File: config.mk
export PLATFORM = ihp-sg13g2
export DESIGN_NAME = program_loader
export DESIGN_NICKNAME = d
export VERILOG_FILES = /design/src/rtl/loader_pkg.sv /design/src/rtl/loader_strobe_timer.sv /design/src/rtl/program_loader.sv
export SDC_FILE = /design/constraint.sdc
export NUM_CORES = 1
export LEC_CHECK = 0
export BUFFER_PORTS_ARGS = -buffer_cell sg13g2_buf_4
export CAP_MARGIN = 25
export CORE_MARGIN = 25
export CORE_UTILIZATION = 55
export CTS_CLUSTER_SIZE = 7
export DETAILED_ROUTE_END_ITERATION = 10
export PLACE_DENSITY_LB_ADDON = 0.05
export RECOVER_POWER = 25
export SLEW_MARGIN = 5
export SYNTH_ARGS = -nofsm -noshare
export SYNTH_HDL_FRONTEND = slang
export SYNTH_HIERARCHICAL = 1
export SYNTH_SLANG_ARGS = --single-unit
File: constraint.sdc
create_clock -name clk -period 2.1 [get_ports clk]
set_input_delay 0.105 -clock clk [delete_from_list [all_inputs] [get_ports clk]]
set_output_delay 0.105 -clock clk [all_outputs]
set_load 0.02 [all_outputs]
File: src/rtl/loader_pkg.sv
// loader_pkg
// Shared types and constants for the RAM program loader.
//   state_t           : loader FSM states
//   BYTE_W / WORD_W   : host byte width and RAM word width
//   SYNC_BYTE_DEFAULT : default frame header byte
package loader_pkg;

  localparam int BYTE_W = 8;
  localparam int WORD_W = 16;

  localparam logic [BYTE_W-1:0] SYNC_BYTE_DEFAULT = 8'hA5;

  typedef enum logic [3:0] {
    IDLE,
    CNT_HI,
    CNT_LO,
    DATA_HI,
    DATA_LO,
    STROBE,
    GAP,
    CHK,
    FINISH
  } state_t;

endpackage

File: src/rtl/loader_strobe_timer.sv
// loader_strobe_timer
// Loadable down-counter timing the STROBE and GAP phases of each RAM write.
// Ports:
//   clk, rst   : clock, synchronous active-high reset
//   load       : load load_val this cycle (takes priority over counting)
//   load_val   : phase length minus one
//   expired    : counter is at zero, i.e. this is the last cycle of the phase
module loader_strobe_timer #(
  parameter int W = 4
) (
  input  logic         clk,
  input  logic         rst,
  input  logic         load,
  input  logic [W-1:0] load_val,
  output logic         expired
);

  logic [W-1:0] cnt;

  always_ff @(posedge clk) begin
    if (rst) begin
      cnt <= '0;
    end else if (load) begin
      cnt <= load_val;
    end else if (cnt != '0) begin
      cnt <= cnt - 1'b1;
    end
  end

  assign expired = (cnt == '0);

endmodule

File: src/rtl/program_loader.sv
// program_loader
// Receives a framed load command from a host byte stream and writes the
// payload into the RAM through its external programming port, holding the
// CPU in reset for the duration of the load.
// Frame: SYNC_BYTE, count[15:8], count[7:0], count words (high byte first).
// Optional build macro LOADER_CHECKSUM_EN: a trailing byte carrying the
// modulo-256 sum of all data bytes is checked after the last word.
// Ports:
//   clk, rst            : clock (shared with RAM), synchronous active-high reset
//   in_data/in_valid    : host byte stream
//   in_ready            : loader accepts a byte this cycle
//   pgm, pgm_addr,
//   pgm_data, pg_wr     : RAM programming port (pg_wr is a level strobe)
//   cpu_rst             : CPU hold-in-reset, mirrors pgm
//   busy                : frame in progress
//   done / err          : one-cycle completion / failure pulses
module program_loader
  import loader_pkg::*;
#(
  parameter logic [WORD_W-1:0] BASE_ADDR     = 16'h0000,
  parameter int                MAX_WORDS     = 256,
  parameter int                STROBE_CYCLES = 4,
  parameter int                GAP_CYCLES    = 4,
  parameter logic [BYTE_W-1:0] SYNC_BYTE     = SYNC_BYTE_DEFAULT
) (
  input  logic              clk,
  input  logic              rst,
  input  logic [BYTE_W-1:0] in_data,
  input  logic              in_valid,
  output logic              in_ready,
  output logic              pgm,
  output logic [WORD_W-1:0] pgm_addr,
  output logic [WORD_W-1:0] pgm_data,
  output logic              pg_wr,
  output logic              cpu_rst,
  output logic              busy,
  output logic              done,
  output logic              err
);

  localparam int TW = $clog2(((STROBE_CYCLES > GAP_CYCLES) ? STROBE_CYCLES : GAP_CYCLES) + 1);
  localparam logic [WORD_W:0] MAX_LIMIT = (WORD_W+1)'(MAX_WORDS);

  state_t            state, next_state;
  logic              hs;
  logic [BYTE_W-1:0] cnt_hi;
  logic [WORD_W-1:0] word_total;
  logic [WORD_W-1:0] word_cnt;
  logic [WORD_W-1:0] count;
  logic              count_too_big;
  logic              last_word;
  logic              fail;
  logic              timer_load;
  logic [TW-1:0]     timer_val;
  logic              timer_done;
`ifdef LOADER_CHECKSUM_EN
  logic [BYTE_W-1:0] sum;
`endif

  assign hs            = in_valid && in_ready;
  assign count         = {cnt_hi, in_data};
  assign count_too_big = {1'b0, count} > MAX_LIMIT;
  assign last_word     = (word_cnt + 16'd1) == word_total;

  // The timer is reloaded on entry to each phase; the phase ends in the
  // cycle where it reads zero, giving exactly N cycles per phase.
  assign timer_load = (state == DATA_LO && hs) || (state == STROBE && timer_done);
  assign timer_val  = (state == STROBE) ? TW'(GAP_CYCLES - 1) : TW'(STROBE_CYCLES - 1);

  loader_strobe_timer #(
    .W(TW)
  ) u_timer (
    .clk     (clk),
    .rst     (rst),
    .load    (timer_load),
    .load_val(timer_val),
    .expired (timer_done)
  );

  always_ff @(posedge clk) begin
    if (rst) state <= IDLE;
    else     state <= next_state;
  end

  // Every frame outcome (empty, oversize, complete, bad checksum) funnels
  // through FINISH so done/err come from one place and can never coincide.
  always_comb begin
    next_state = state;
    case (state)
      IDLE:    if (hs && in_data == SYNC_BYTE) next_state = CNT_HI;
      CNT_HI:  if (hs) next_state = CNT_LO;
      CNT_LO:  if (hs) next_state = (count == '0 || count_too_big) ? FINISH : DATA_HI;
      DATA_HI: if (hs) next_state = DATA_LO;
      DATA_LO: if (hs) next_state = STROBE;
      STROBE:  if (timer_done) next_state = GAP;
      GAP: begin
        if (timer_done) begin
`ifdef LOADER_CHECKSUM_EN
          next_state = last_word ? CHK : DATA_HI;
`else
          next_state = last_word ? FINISH : DATA_HI;
`endif
        end
      end
      CHK:     if (hs) next_state = FINISH;
      FINISH:  next_state = IDLE;
      default: next_state = IDLE;
    endcase
  end

  // pgm spans the whole payload phase and drops in FINISH, after the final
  // GAP, so the RAM's delayed edge detect always lands while pgm is high.
  always_comb begin
    in_ready = 1'b0;
    pgm      = 1'b0;
    pg_wr    = 1'b0;
    busy     = (state != IDLE);
    done     = 1'b0;
    err      = 1'b0;
    case (state)
      IDLE, CNT_HI, CNT_LO: in_ready = 1'b1;
      DATA_HI, DATA_LO: begin
        in_ready = 1'b1;
        pgm      = 1'b1;
      end
      STROBE: begin
        pgm   = 1'b1;
        pg_wr = 1'b1;
      end
      GAP: pgm = 1'b1;
      CHK: begin
`ifdef LOADER_CHECKSUM_EN
        in_ready = 1'b1;
`endif
        pgm = 1'b1;
      end
      FINISH: begin
        done = !fail;
        err  = fail;
      end
      default: ;
    endcase
    cpu_rst = pgm;
  end

  // Frame datapath: count capture, word assembly, address stepping and the
  // failure flag that selects done or err in FINISH.
  always_ff @(posedge clk) begin
    if (rst) begin
      cnt_hi     <= '0;
      word_total <= '0;
      word_cnt   <= '0;
      pgm_addr   <= BASE_ADDR;
      pgm_data   <= '0;
      fail       <= 1'b0;
`ifdef LOADER_CHECKSUM_EN
      sum        <= '0;
`endif
    end else begin
      case (state)
        IDLE: begin
          fail     <= 1'b0;
          word_cnt <= '0;
`ifdef LOADER_CHECKSUM_EN
          sum      <= '0;
`endif
        end
        CNT_HI: if (hs) cnt_hi <= in_data;
        CNT_LO: begin
          if (hs) begin
            word_total <= count;
            if (count_too_big)    fail     <= 1'b1;
            else if (count != '0) pgm_addr <= BASE_ADDR;
          end
        end
        DATA_HI: begin
          if (hs) begin
            pgm_data[15:8] <= in_data;
`ifdef LOADER_CHECKSUM_EN
            sum <= sum + in_data;
`endif
          end
        end
        DATA_LO: begin
          if (hs) begin
            pgm_data[7:0] <= in_data;
`ifdef LOADER_CHECKSUM_EN
            sum <= sum + in_data;
`endif
          end
        end
        GAP: begin
          if (timer_done) begin
            word_cnt <= word_cnt + 16'd1;
            if (!last_word) pgm_addr <= pgm_addr + 16'd1;
          end
        end
`ifdef LOADER_CHECKSUM_EN
        CHK: if (hs && in_data != sum) fail <= 1'b1;
`endif
        default: ;
      endcase
    end
  end

endmodule
==> impl_metrics.json, run 1 <==
{
  "ir_drop_mv": 8.02,
  "total_leakage_power_nw": 392,
  "io_buffers": 49,
  "placedCellCount": 728,
  "path_class": "reg2reg",
  "die_area_um2": 31700,
  "min_path_type": "in2reg",
  "max_stage_delay_ns": 0.34,
  "yosys_most_used_dff": "dfrbpq_1",
  "use_metal2_pct": 20.0,
  "drc": 0,
  "overflow": 0,
  "grt_pass1_vias": 4595,
  "violations": "max-fanout violations",
  "cp_max_fo": 8,
  "r2r_setup_slack_ns": 0.16,
  "cpMostUsedCell": "o21ai_1",
  "cts.sinks": 80,
  "setup_violations": 0,
  "synth_cell_type_count": 39,
  "htreeDepth": 4,
  "power.total_mw": 3.35,
  "grt_max_degree": 17,
  "drive_above_1_share_pct": 7.29,
  "maxCapViolations": 0,
  "synth_cells": 609,
  "cts.clk_slew.worst_paths_ns": 0.04,
  "clockBufferDepth": 2,
  "worst_clock_skew_ns": 0.0102,
  "setup_ws_ns": 0.159,
  "post-place-ws_ns": 0.226,
  "fmax_mhz": 515,
  "place_congestion": 0.527,
  "finalHoldViolCount": 0,
  "wirelength_um": 18000,
  "clock_latency_ns": 0.33,
  "power_density_nw_per_um2": 323,
  "syn_area_um2": 9020,
  "status": "finished with violations",
  "crit_family": "simple AND/OR/NAND/NOR gates",
  "whs_ns": 0.162,
  "end_kind": "register",
  "syn_avg_cell_area_um2": 14.8,
  "ant_nets": 0,
  "reg2reg_from": "word_cnt[6]",
  "final-seq-area_um2": 3920,
  "arrival_ns": 2.15,
  "metal4_wirelength_um": 567,
  "timing.critical_path.buf_inv": 1,
  "tightest_slew_ns": 0.346,
  "min_period_ns": 1.94,
  "worstPathRequired_ns": 2.31,
  "antenna_found_initial": 0,
  "crit_chain": "nand4_1, nor4_2, o21ai_1, a22oi_1, and4_1, buf_1, nor3_1, o21ai_1",
  "max_slew_margin_pct": 86.2,
  "use_metal3_pct": 12.7,
  "wl_metal2_um": 9370,
  "ys_ff_latch": 80,
  "grt-busiest-layer": "Metal2",
  "layout.nets": 767,
  "die_h_um": 178,
  "slew_violations": 0,
  "initial_core_util_pct": 56.9,
  "core_area_um2": 15900,
  "grtUsagemetal4_pct": 0,
  "rows": 33,
  "firstDrtPassIters": 4,
  "grt_pass1_wl_um": 29300,
  "syn_to_final_growth_pct": 15.0,
  "metal3_length_um": 8090,
  "n_fill_cell": 789,
  "rsz0062_at_grt": "no",
  "fin_tns_setup_ns": 0,
  "ys_seq_area_share_pct": 43.4,
  "critPathLaunchType": "register",
  "routedWlPerCell_um": 23.9,
  "root_buffer": "buf_4",
  "yosys_warnings": 4,
  "vias": 4607,
  "cts_buffers": 17,
  "hpwl_um": 13800,
  "holdCritStartpoint": "in_valid",
  "multi_input_area_um2": 4340,
  "cts_tree": "done",
  "slowest_stage": "nand4_1",
  "taps": 0,
  "final_cells": 754,
  "cp-startpoint": "word_cnt[6]",
  "via_per_inst": 6.11,
  "grt_usage_pct": 7.96,
  "boundaryPins": 50,
  "drv_fanout": 1,
  "antenna_cells": 0,
  "period_share_pct": 92.4,
  "die_w_um": 178,
  "drt_iter0_markers": 202
}
[repair_timing]
item / CTS / global route
setup endpoints to repair: 0 / 0
hold endpoints to repair: 29 / 0
setup buffers: 0 / 0
hold buffers: 9 / 0
resized for setup: 0 / 0
[worst paths after layout]
path                   to  depth (start not counted)
max           pgm_addr[7]                          8
min              state[2]                          4
max reg2reg   pgm_addr[7]                          8
min reg2reg  pgm_data[14]                          2
[metrics by stage]
step / instance area, um^2 / utilization [%]
6_report: 10400 / 65.4
5_1_grt: 10400 / 65.4
4_1_cts: 10600 / 66.7
3_5_place_dp: 10000 / 63.3
3_3_place_gp: 10000 / 63.3
2_1_floorplan: 9600 / -
[cells in the mapped netlist, types with 3 or more instances]
| cell | number | share of area, % |
|---|---|---|
| buf_2 | 18 | 1.8 |
| nand2_2 | 3 | 0.36 |
| dfrbpq_1 | 80 | 43 |
| and2_1 | 19 | 1.9 |
| nor4_1 | 11 | 1.3 |
| buf_8 | 5 | 1.3 |
| xnor2_1 | 11 | 1.8 |
| a21oi_1 | 66 | 6.6 |
| buf_1 | 28 | 2.3 |
| o21ai_1 | 39 | 3.9 |
| nor2b_1 | 9 | 0.90 |
| a221oi_1 | 6 | 0.97 |
| buf_4 | 6 | 0.97 |
| nor3_2 | 8 | 1.4 |
| nand3b_1 | 9 | 1.3 |
| a22oi_1 | 3 | 0.36 |
| nand2b_1 | 4 | 0.40 |
| inv_1 | 23 | 1.4 |
| and3_1 | 7 | 0.99 |
| xor2_1 | 3 | 0.48 |
| nor2_1 | 34 | 2.7 |
| nand3_1 | 18 | 1.8 |
| a21o_1 | 9 | 1.3 |
| nor3_1 | 32 | 3.2 |
| nand4_1 | 27 | 3.3 |
| and4_1 | 9 | 1.4 |
| mux2_1 | 12 | 2.4 |
| nand2_1 | 97 | 7.8 |
[state kept, by name (all words and copies together) (netlist names)]
register and cells:
pgm_addr 16, word_total 16, u_timer/cnt 3, cnt_hi 8, fail 1, word_cnt 16, pgm_data 16, state 4
[per-layer routing]
layer,vias up,part of all wire (%)
Metal5,-,0
Metal1,2372,-
Metal3,124,45
Metal4,0,3.1
Metal2,2111,52
[tightest hold or removal path, stage by stage]
cell,delay (ns)
buf_4,0.06
buf_1,0.13
nand4_1,0.09
a21oi_1,0.07
[cells by family after synthesis]
group	synth area share (%)
flip-flops	43.4
multiplexers	2.41
AND/OR/NAND/NOR	30.1
other	0.241
XOR/XNOR	2.25
AO/OA/AOI/OAI	13.3
buffers and inverters	8.22
[area by class of cell]
cell class / count / area share, %
multi-input cells: 445 / 41.8
tie cells: 83 / 5.81
inverters: 23 / 1.21
flip-flops and latches: 80 / 37.8
repair buffers: 106 / 9.62
clock buffers: 17 / 3.78
[report_power, final]
group	total, mW	switching [mW]	internal (mW)
registers	2.10	0.0121	2.09
logic	0.271	0.169	0.103
clock network	0.978	0.404	0.574
total	3.35	0.585	2.77
[cells in the final DEF, fill, tap and decap left out, drive strengths merged, types with 11 or more instances in the layout]
cell type,netlist,final
o21ai,39,39
inv,23,23
nor2,35,35
a21oi,67,67
tiehi,2,82
xnor2,11,11
mux2,12,12
and2,19,19
nand3,18,18
nor3,40,40
nand2,100,100
buf,58,114
dfrbpq,80,80
nand4,27,27
nor4,12,12
No activity file was read; power rests on OpenSTA's default activity.
==> inputs of run 2 (changes only) <==
==> constraint.sdc (replaced) <==
create_clock -name clk -period 2.1 [get_ports clk]
set_input_delay 0.21 -clock clk [delete_from_list [all_inputs] [get_ports clk]]
set_output_delay 0.21 -clock clk [all_outputs]
set_load 0.02 [all_outputs]
==> run 2 against run 1 <==
Effect of this change:
- the run still ends with max-fanout violations unresolved
- register-to-register slack about the same
- first-iteration DRC count rose by 59%
- hold slack worse by 0.13 ns
- critical path depth stayed put
- core utilization fell by 0.97 points
- sequential cell count stayed put
- sequential power about the same
- critical endpoint is now pgm_addr[6]
- largest cell class unchanged
- largest power group unchanged
==> impl_metrics.json, run 2 (synthesized netlist as in run 1, its figures left out) <==
{
  "overflow": 0,
  "drive_above_1_share_pct": 7.39,
  "crit_chain": "nand4_1, nor4_2, o21ai_1, a22oi_1, and4_1, buf_1, nor3_1, o21ai_1",
  "grt_pass1_vias": 4616,
  "taps": 0,
  "fin_util_pct": 64.4,
  "cpMostUsedCell": "o21ai_1",
  "hpwl_um": 13800,
  "final_common_cell": "nand2_1",
  "violations": "max-fanout violations",
  "cts.repair.resized": 0,
  "timing.critical_path.buf_inv": 1,
  "grt_pass1_wl_um": 29300,
  "min_period_ns": 1.94,
  "clockBufferDepth": 2,
  "firstDrtPassIters": 5,
  "die_area_um2": 31700,
  "fin_tns_setup_ns": 0,
  "worst_clock_skew_ns": 0.00349,
  "crit_family": "simple AND/OR/NAND/NOR gates",
  "boundaryPins": 50,
  "multi_input_area_um2": 4340,
  "drt_iter0_markers": 322,
  "routedWlPerCell_um": 24.1,
  "die_h_um": 178,
  "hold_end": "u_timer/cnt[0]",
  "setup_violations": 0,
  "final-seq-area_um2": 3920,
  "cts.sinks": 80,
  "cts.clk_slew.worst_paths_ns": 0.03,
  "path_class": "reg2reg",
  "status": "finished with violations",
  "rsz0062_at_grt": "no",
  "via_per_inst": 6.14,
  "place_area_um2": 10000,
  "whs_ns": 0.0324,
  "arrival_ns": 2.15,
  "drc": 0,
  "whs_path_depth": 2,
  "r2r_setup_slack_ns": 0.16,
  "initial_core_util_pct": 56.9,
  "wirelength_um": 18000,
  "ir_drop_mv": 5.71,
  "cts_setup_buffers": 0,
  "vias": 4565,
  "die_w_um": 178,
  "worst_r2r_path_depth": 8,
  "root_buffer": "buf_4",
  "n_fill_cell": 819,
  "period_share_pct": 92.6,
  "setup_ws_ns": 0.156,
  "slew_violations": 0,
  "post-place-ws_ns": 0.193,
  "min_path_type": "in2reg",
  "finalHoldViolCount": 0,
  "grt_usage_pct": 7.98,
  "maxCapViolations": 0,
  "core_area_um2": 15900,
  "clock_latency_ns": 0.33,
  "cts_hold_buf": 0,
  "max_slew_margin_pct": 83.3,
  "antenna_found_initial": 0,
  "tightest_slew_ns": 0.418,
  "power_density_nw_per_um2": 326,
  "final_cell_area_um2": 10200,
  "cts_tree": "done",
  "final_cell_mix": "97 x nand2_1, 82 x tiehi, 80 x dfrbpq_1",
  "ant_nets": 0,
  "grt_max_degree": 17,
  "htreeDepth": 4,
  "slowest_stage": "nand4_1",
  "syn_to_final_growth_pct": 13.3,
  "rows": 33,
  "end_kind": "register",
  "r2r_end": "pgm_addr[6]",
  "drv_fanout": 1,
  "reg2reg_from": "word_cnt[4]",
  "holdCritStartpoint": "rst",
  "place_congestion": 0.528,
  "antenna_cells": 0,
  "cts_buffers": 17,
  "max_stage_delay_ns": 0.33,
  "fmax_mhz": 514,
  "cp_max_fo": 8,
  "layout.nets": 757,
  "worstPathRequired_ns": 2.30,
  "total_leakage_power_nw": 396,
  "io_buffers": 49,
  "critPathLaunchType": "register"
}
## run 2: cell count changes in the layout (fill, tap and decap cells not counted)
cell | before | now
buf_1 | 76 | 75
dlygate4sd3_1 | 9 | 0
## run 2: worst max path at each step
| stage | slack [ns] | cells past startpoint | endpoint | start |
|---|---|---|---|---|
| after floorplan | 0.63 | 10 | pgm_addr[2] | word_cnt[1] |
| after global placement | 0.30 | 9 | pgm_addr[2] | word_cnt[2] |
| after detailed placement | 0.19 | 8 | pgm_addr[6] | word_cnt[4] |
| after CTS | 0.18 | 8 | pgm_addr[6] | word_cnt[4] |
| after global routing | 0.007 | 8 | pgm_addr[6] | word_cnt[4] |
| final | 0.16 | 8 | pgm_addr[6] | word_cnt[4] |
## run 2: worst register-to-register path, stage by stage (launching register included)
cell      delay, ns
dfrbpq_1       0.26
nand4_1        0.33
nor4_2         0.28
o21ai_1        0.10
a22oi_1        0.16
and4_1         0.30
buf_1          0.20
nor3_1         0.09
o21ai_1        0.10
## run 2: through the flow
step / std cells / power (mW)
6_report: 744 / 3.34
4_1_cts: 744 / 3.35
3_3_place_gp: 727 / 2.38
2_1_floorplan: 689 / 2.31
3_5_place_dp: 727 / 2.39
5_1_grt: 744 / 3.45
## run 2: final cells by class
| cell class | count | area share, % |
|---|---|---|
| timing repair buffer | 96 | 8.25 |
| multi-input combinational | 445 | 42.5 |
| tie | 83 | 5.89 |
| inverter | 23 | 1.22 |
| sequential | 80 | 38.3 |
| clock buffer | 17 | 3.83 |
## run 2: per-layer routing
layer / part of all wire, % / global-route usage, % / wire, um / up-vias
Metal2: 51 / 20.6 / 9190 / 2053
Metal3: 45 / 12.3 / 8080 / 149
Metal5: 0.050 / 0 / 9 / -
Metal1: - / - / - / 2361
Metal4: 3.8 / 0.0144 / 677 / 2
## run 2: power by group
| group | switching, mW | internal, mW | total (mW) |
|---|---|---|---|
| Clock | 0.397 | 0.574 | 0.972 |
| Sequential | 0.0128 | 2.09 | 2.11 |
| Combinational | 0.167 | 0.0935 | 0.261 |
==> inputs of run 3 (changes only) <==
--- a/config.mk
+++ b/config.mk
@@ -7,6 +7,7 @@
 export LEC_CHECK = 0
 export BUFFER_PORTS_ARGS = -buffer_cell sg13g2_buf_4
 export CAP_MARGIN = 25
+export CORE_ASPECT_RATIO = 1.5
 export CORE_MARGIN = 25
 export CORE_UTILIZATION = 55
 export CTS_CLUSTER_SIZE = 7
==> run 3 against run 2 <==
Effect of this change:
- the flow still finishes with violations (max-fanout violations)
- sequential share of layout area fell by 1.4 points
- clock power rose by 68%
- core utilization rose by 1.6 points
- global-route usage rose by 0.32 points
- total power rose by 20%
- worst setup slack improved by 0.070 ns
- combinational power barely moved
- register-to-register slack improved by 0.07 ns
- critical path depth rose by 1
- clock-buffer cell count did not move
- largest cell class unchanged
- sequential power barely moved
==> impl_metrics.json, run 3 (synthesized netlist as in run 1, its figures left out) <==
{
  "layout.nets": 759,
  "maxCapViolations": 0,
  "worst_clock_skew_ns": 0.0111,
  "io_buffers": 49,
  "reg2reg_from": "word_cnt[2]",
  "drive_above_1_share_pct": 7.77,
  "use_metal2_pct": 23.7,
  "swShare_pct": 16.7,
  "status": "finished with violations",
  "die_h_um": 207,
  "pwr-share-clk_pct": 40.7,
  "critPathLaunchType": "register",
  "violations": "max-fanout violations",
  "p_seq_share_pct": 52.7,
  "cts.clk_slew.worst_paths_ns": 0.03,
  "total_leakage_power_nw": 385,
  "core_area_um2": 16100,
  "clockBufferDepth": 2,
  "arrival_ns": 2.03,
  "period_share_pct": 89.2,
  "final_cell_mix": "97 x nand2_1, 82 x tiehi, 80 x dfrbpq_1",
  "root_buffer": "buf_8",
  "use_metal3_pct": 10.7,
  "end_kind": "register",
  "min_path_type": "in2reg",
  "grt_usage_pct": 8.30,
  "path_class": "reg2reg",
  "die_w_um": 155,
  "finalHoldViolCount": 0,
  "grtUsagemetal4_pct": 0.432,
  "drc": 0,
  "antenna_found_initial": 0,
  "firstDrtPassIters": 5,
  "hpwl_um": 14600,
  "place_congestion": 0.497,
  "setup_violations": 0,
  "fmax_mhz": 534,
  "min_period_ns": 1.87,
  "cts_buffers": 17,
  "worst_r2r_path_depth": 9,
  "whs_path_depth": 2,
  "r2r_setup_slack_ns": 0.23,
  "vias": 4636,
  "taps": 0,
  "wirelength_um": 18900,
  "grt-busiest-layer": "Metal2",
  "clock_latency_ns": 0.30,
  "ir_drop_mv": 7.42,
  "placedCellCount": 727,
  "cts_tree": "done",
  "antenna_cells": 0,
  "rsz0062_at_grt": "no",
  "boundaryPins": 50,
  "worstPathRequired_ns": 2.26,
  "holdCritStartpoint": "rst",
  "syn_to_final_growth_pct": 17.7,
  "intPower_mw": 3.33,
  "r2r_end": "pgm_addr[3]",
  "ant_nets": 0,
  "grt_pass1_wl_um": 29800,
  "via_per_inst": 6.21,
  "power_frac_comb_pct": 6.6,
  "rows": 41,
  "htreeDepth": 4,
  "fin_tns_setup_ns": 0,
  "cts.sinks": 80,
  "final_common_cell": "nand2_1",
  "die_area_um2": 32000,
  "initial_core_util_pct": 56.2,
  "slew_violations": 0,
  "switchingPower_mw": 0.669,
  "hold_end": "word_total[4]",
  "grt_max_degree": 17,
  "power_density_nw_per_um2": 377,
  "grt_pass1_vias": 4442,
  "cp_max_fo": 7,
  "drt_iter0_markers": 303,
  "routedWlPerCell_um": 25.4,
  "max_slew_margin_pct": 82.5,
  "overflow": 0,
  "tightest_slew_ns": 0.438,
  "drv_fanout": 1,
  "final_cells": 746
}
## run 3: cell types whose count changed in the layout (fill, tap and decap cells not counted)
| cell | before | now |
|---|---|---|
| buf_1 | 75 | 74 |
| buf_4 | 21 | 23 |
| buf_8 | 16 | 1 |
| buf_16 | 0 | 16 |
## run 3: what timing repair did
action,4_1_cts,5_1_grt
setup buffers,0,2
setup endpoints to repair,0,9
resized for setup,0,0
hold buffers,0,0
## run 3: power by group through the flow
stage	clock network [mW]	registers, mW	logic [mW]
2_1_floorplan	0	2.12	0.189
3_3_place_gp	0	2.13	0.253
3_5_place_dp	0	2.13	0.258
4_1_cts	1.65	2.11	0.260
5_1_grt	1.71	2.11	0.292
6_report	1.63	2.11	0.262
## run 3: how the worst max path moves through the flow
stage | startpoint | end | slack [ns] | depth (start not counted)
floorplan | word_cnt[1] | pgm_addr[2] | 0.63 | 10
CTS | word_cnt[6] | pgm_addr[8] | 0.15 | 8
global placement | word_cnt[6] | pgm_addr[12] | 0.24 | 8
global route | word_cnt[2] | pgm_addr[2] | 0.07 | 9
finish | word_cnt[2] | pgm_addr[3] | 0.23 | 9
detailed placement | word_cnt[6] | pgm_addr[8] | 0.16 | 8
## run 3: routing by layer
metal	up-vias	share of wire [%]	wire length [um]
Metal5	-	0.037	7
Metal4	2	6.9	1310
Metal2	2074	56	10500
Metal3	197	37	7060
Metal1	2363	-	-
## run 3: layout make-up
type,count,area [um^2]
Clock buffer,17,749
Fill cell,853,5450
Inverter,23,125
Multi-Input combinational cell,445,4340
Sequential cell,80,3920
Timing Repair Buffer,98,880
Tie cell,83,602
## run 3: critical path, cell delays in order, from the launching register on
cell	delay, ns
dfrbpq_1	0.25
nand3_1	0.25
buf_1	0.18
nor4_1	0.22
a221oi_1	0.11
a21oi_1	0.11
and4_1	0.26
buf_1	0.18
nor3_2	0.08
o21ai_1	0.10
## run 3: stage by stage
step                      hold slack, ns  worst slack, ns  cell area [um^2]  util (%)  power (mW)
after floorplan                    0.263            0.626              9600         -        2.31
after global placement             0.290            0.238             10000      62.5        2.38
after detailed placement           0.294            0.159             10000      62.5        2.39
after CTS                         0.0872            0.149             10800      67.2        4.02
after global routing              0.0921           0.0744             10600      66.1        4.11
final                             0.0943            0.226             10600      66.1        4.00
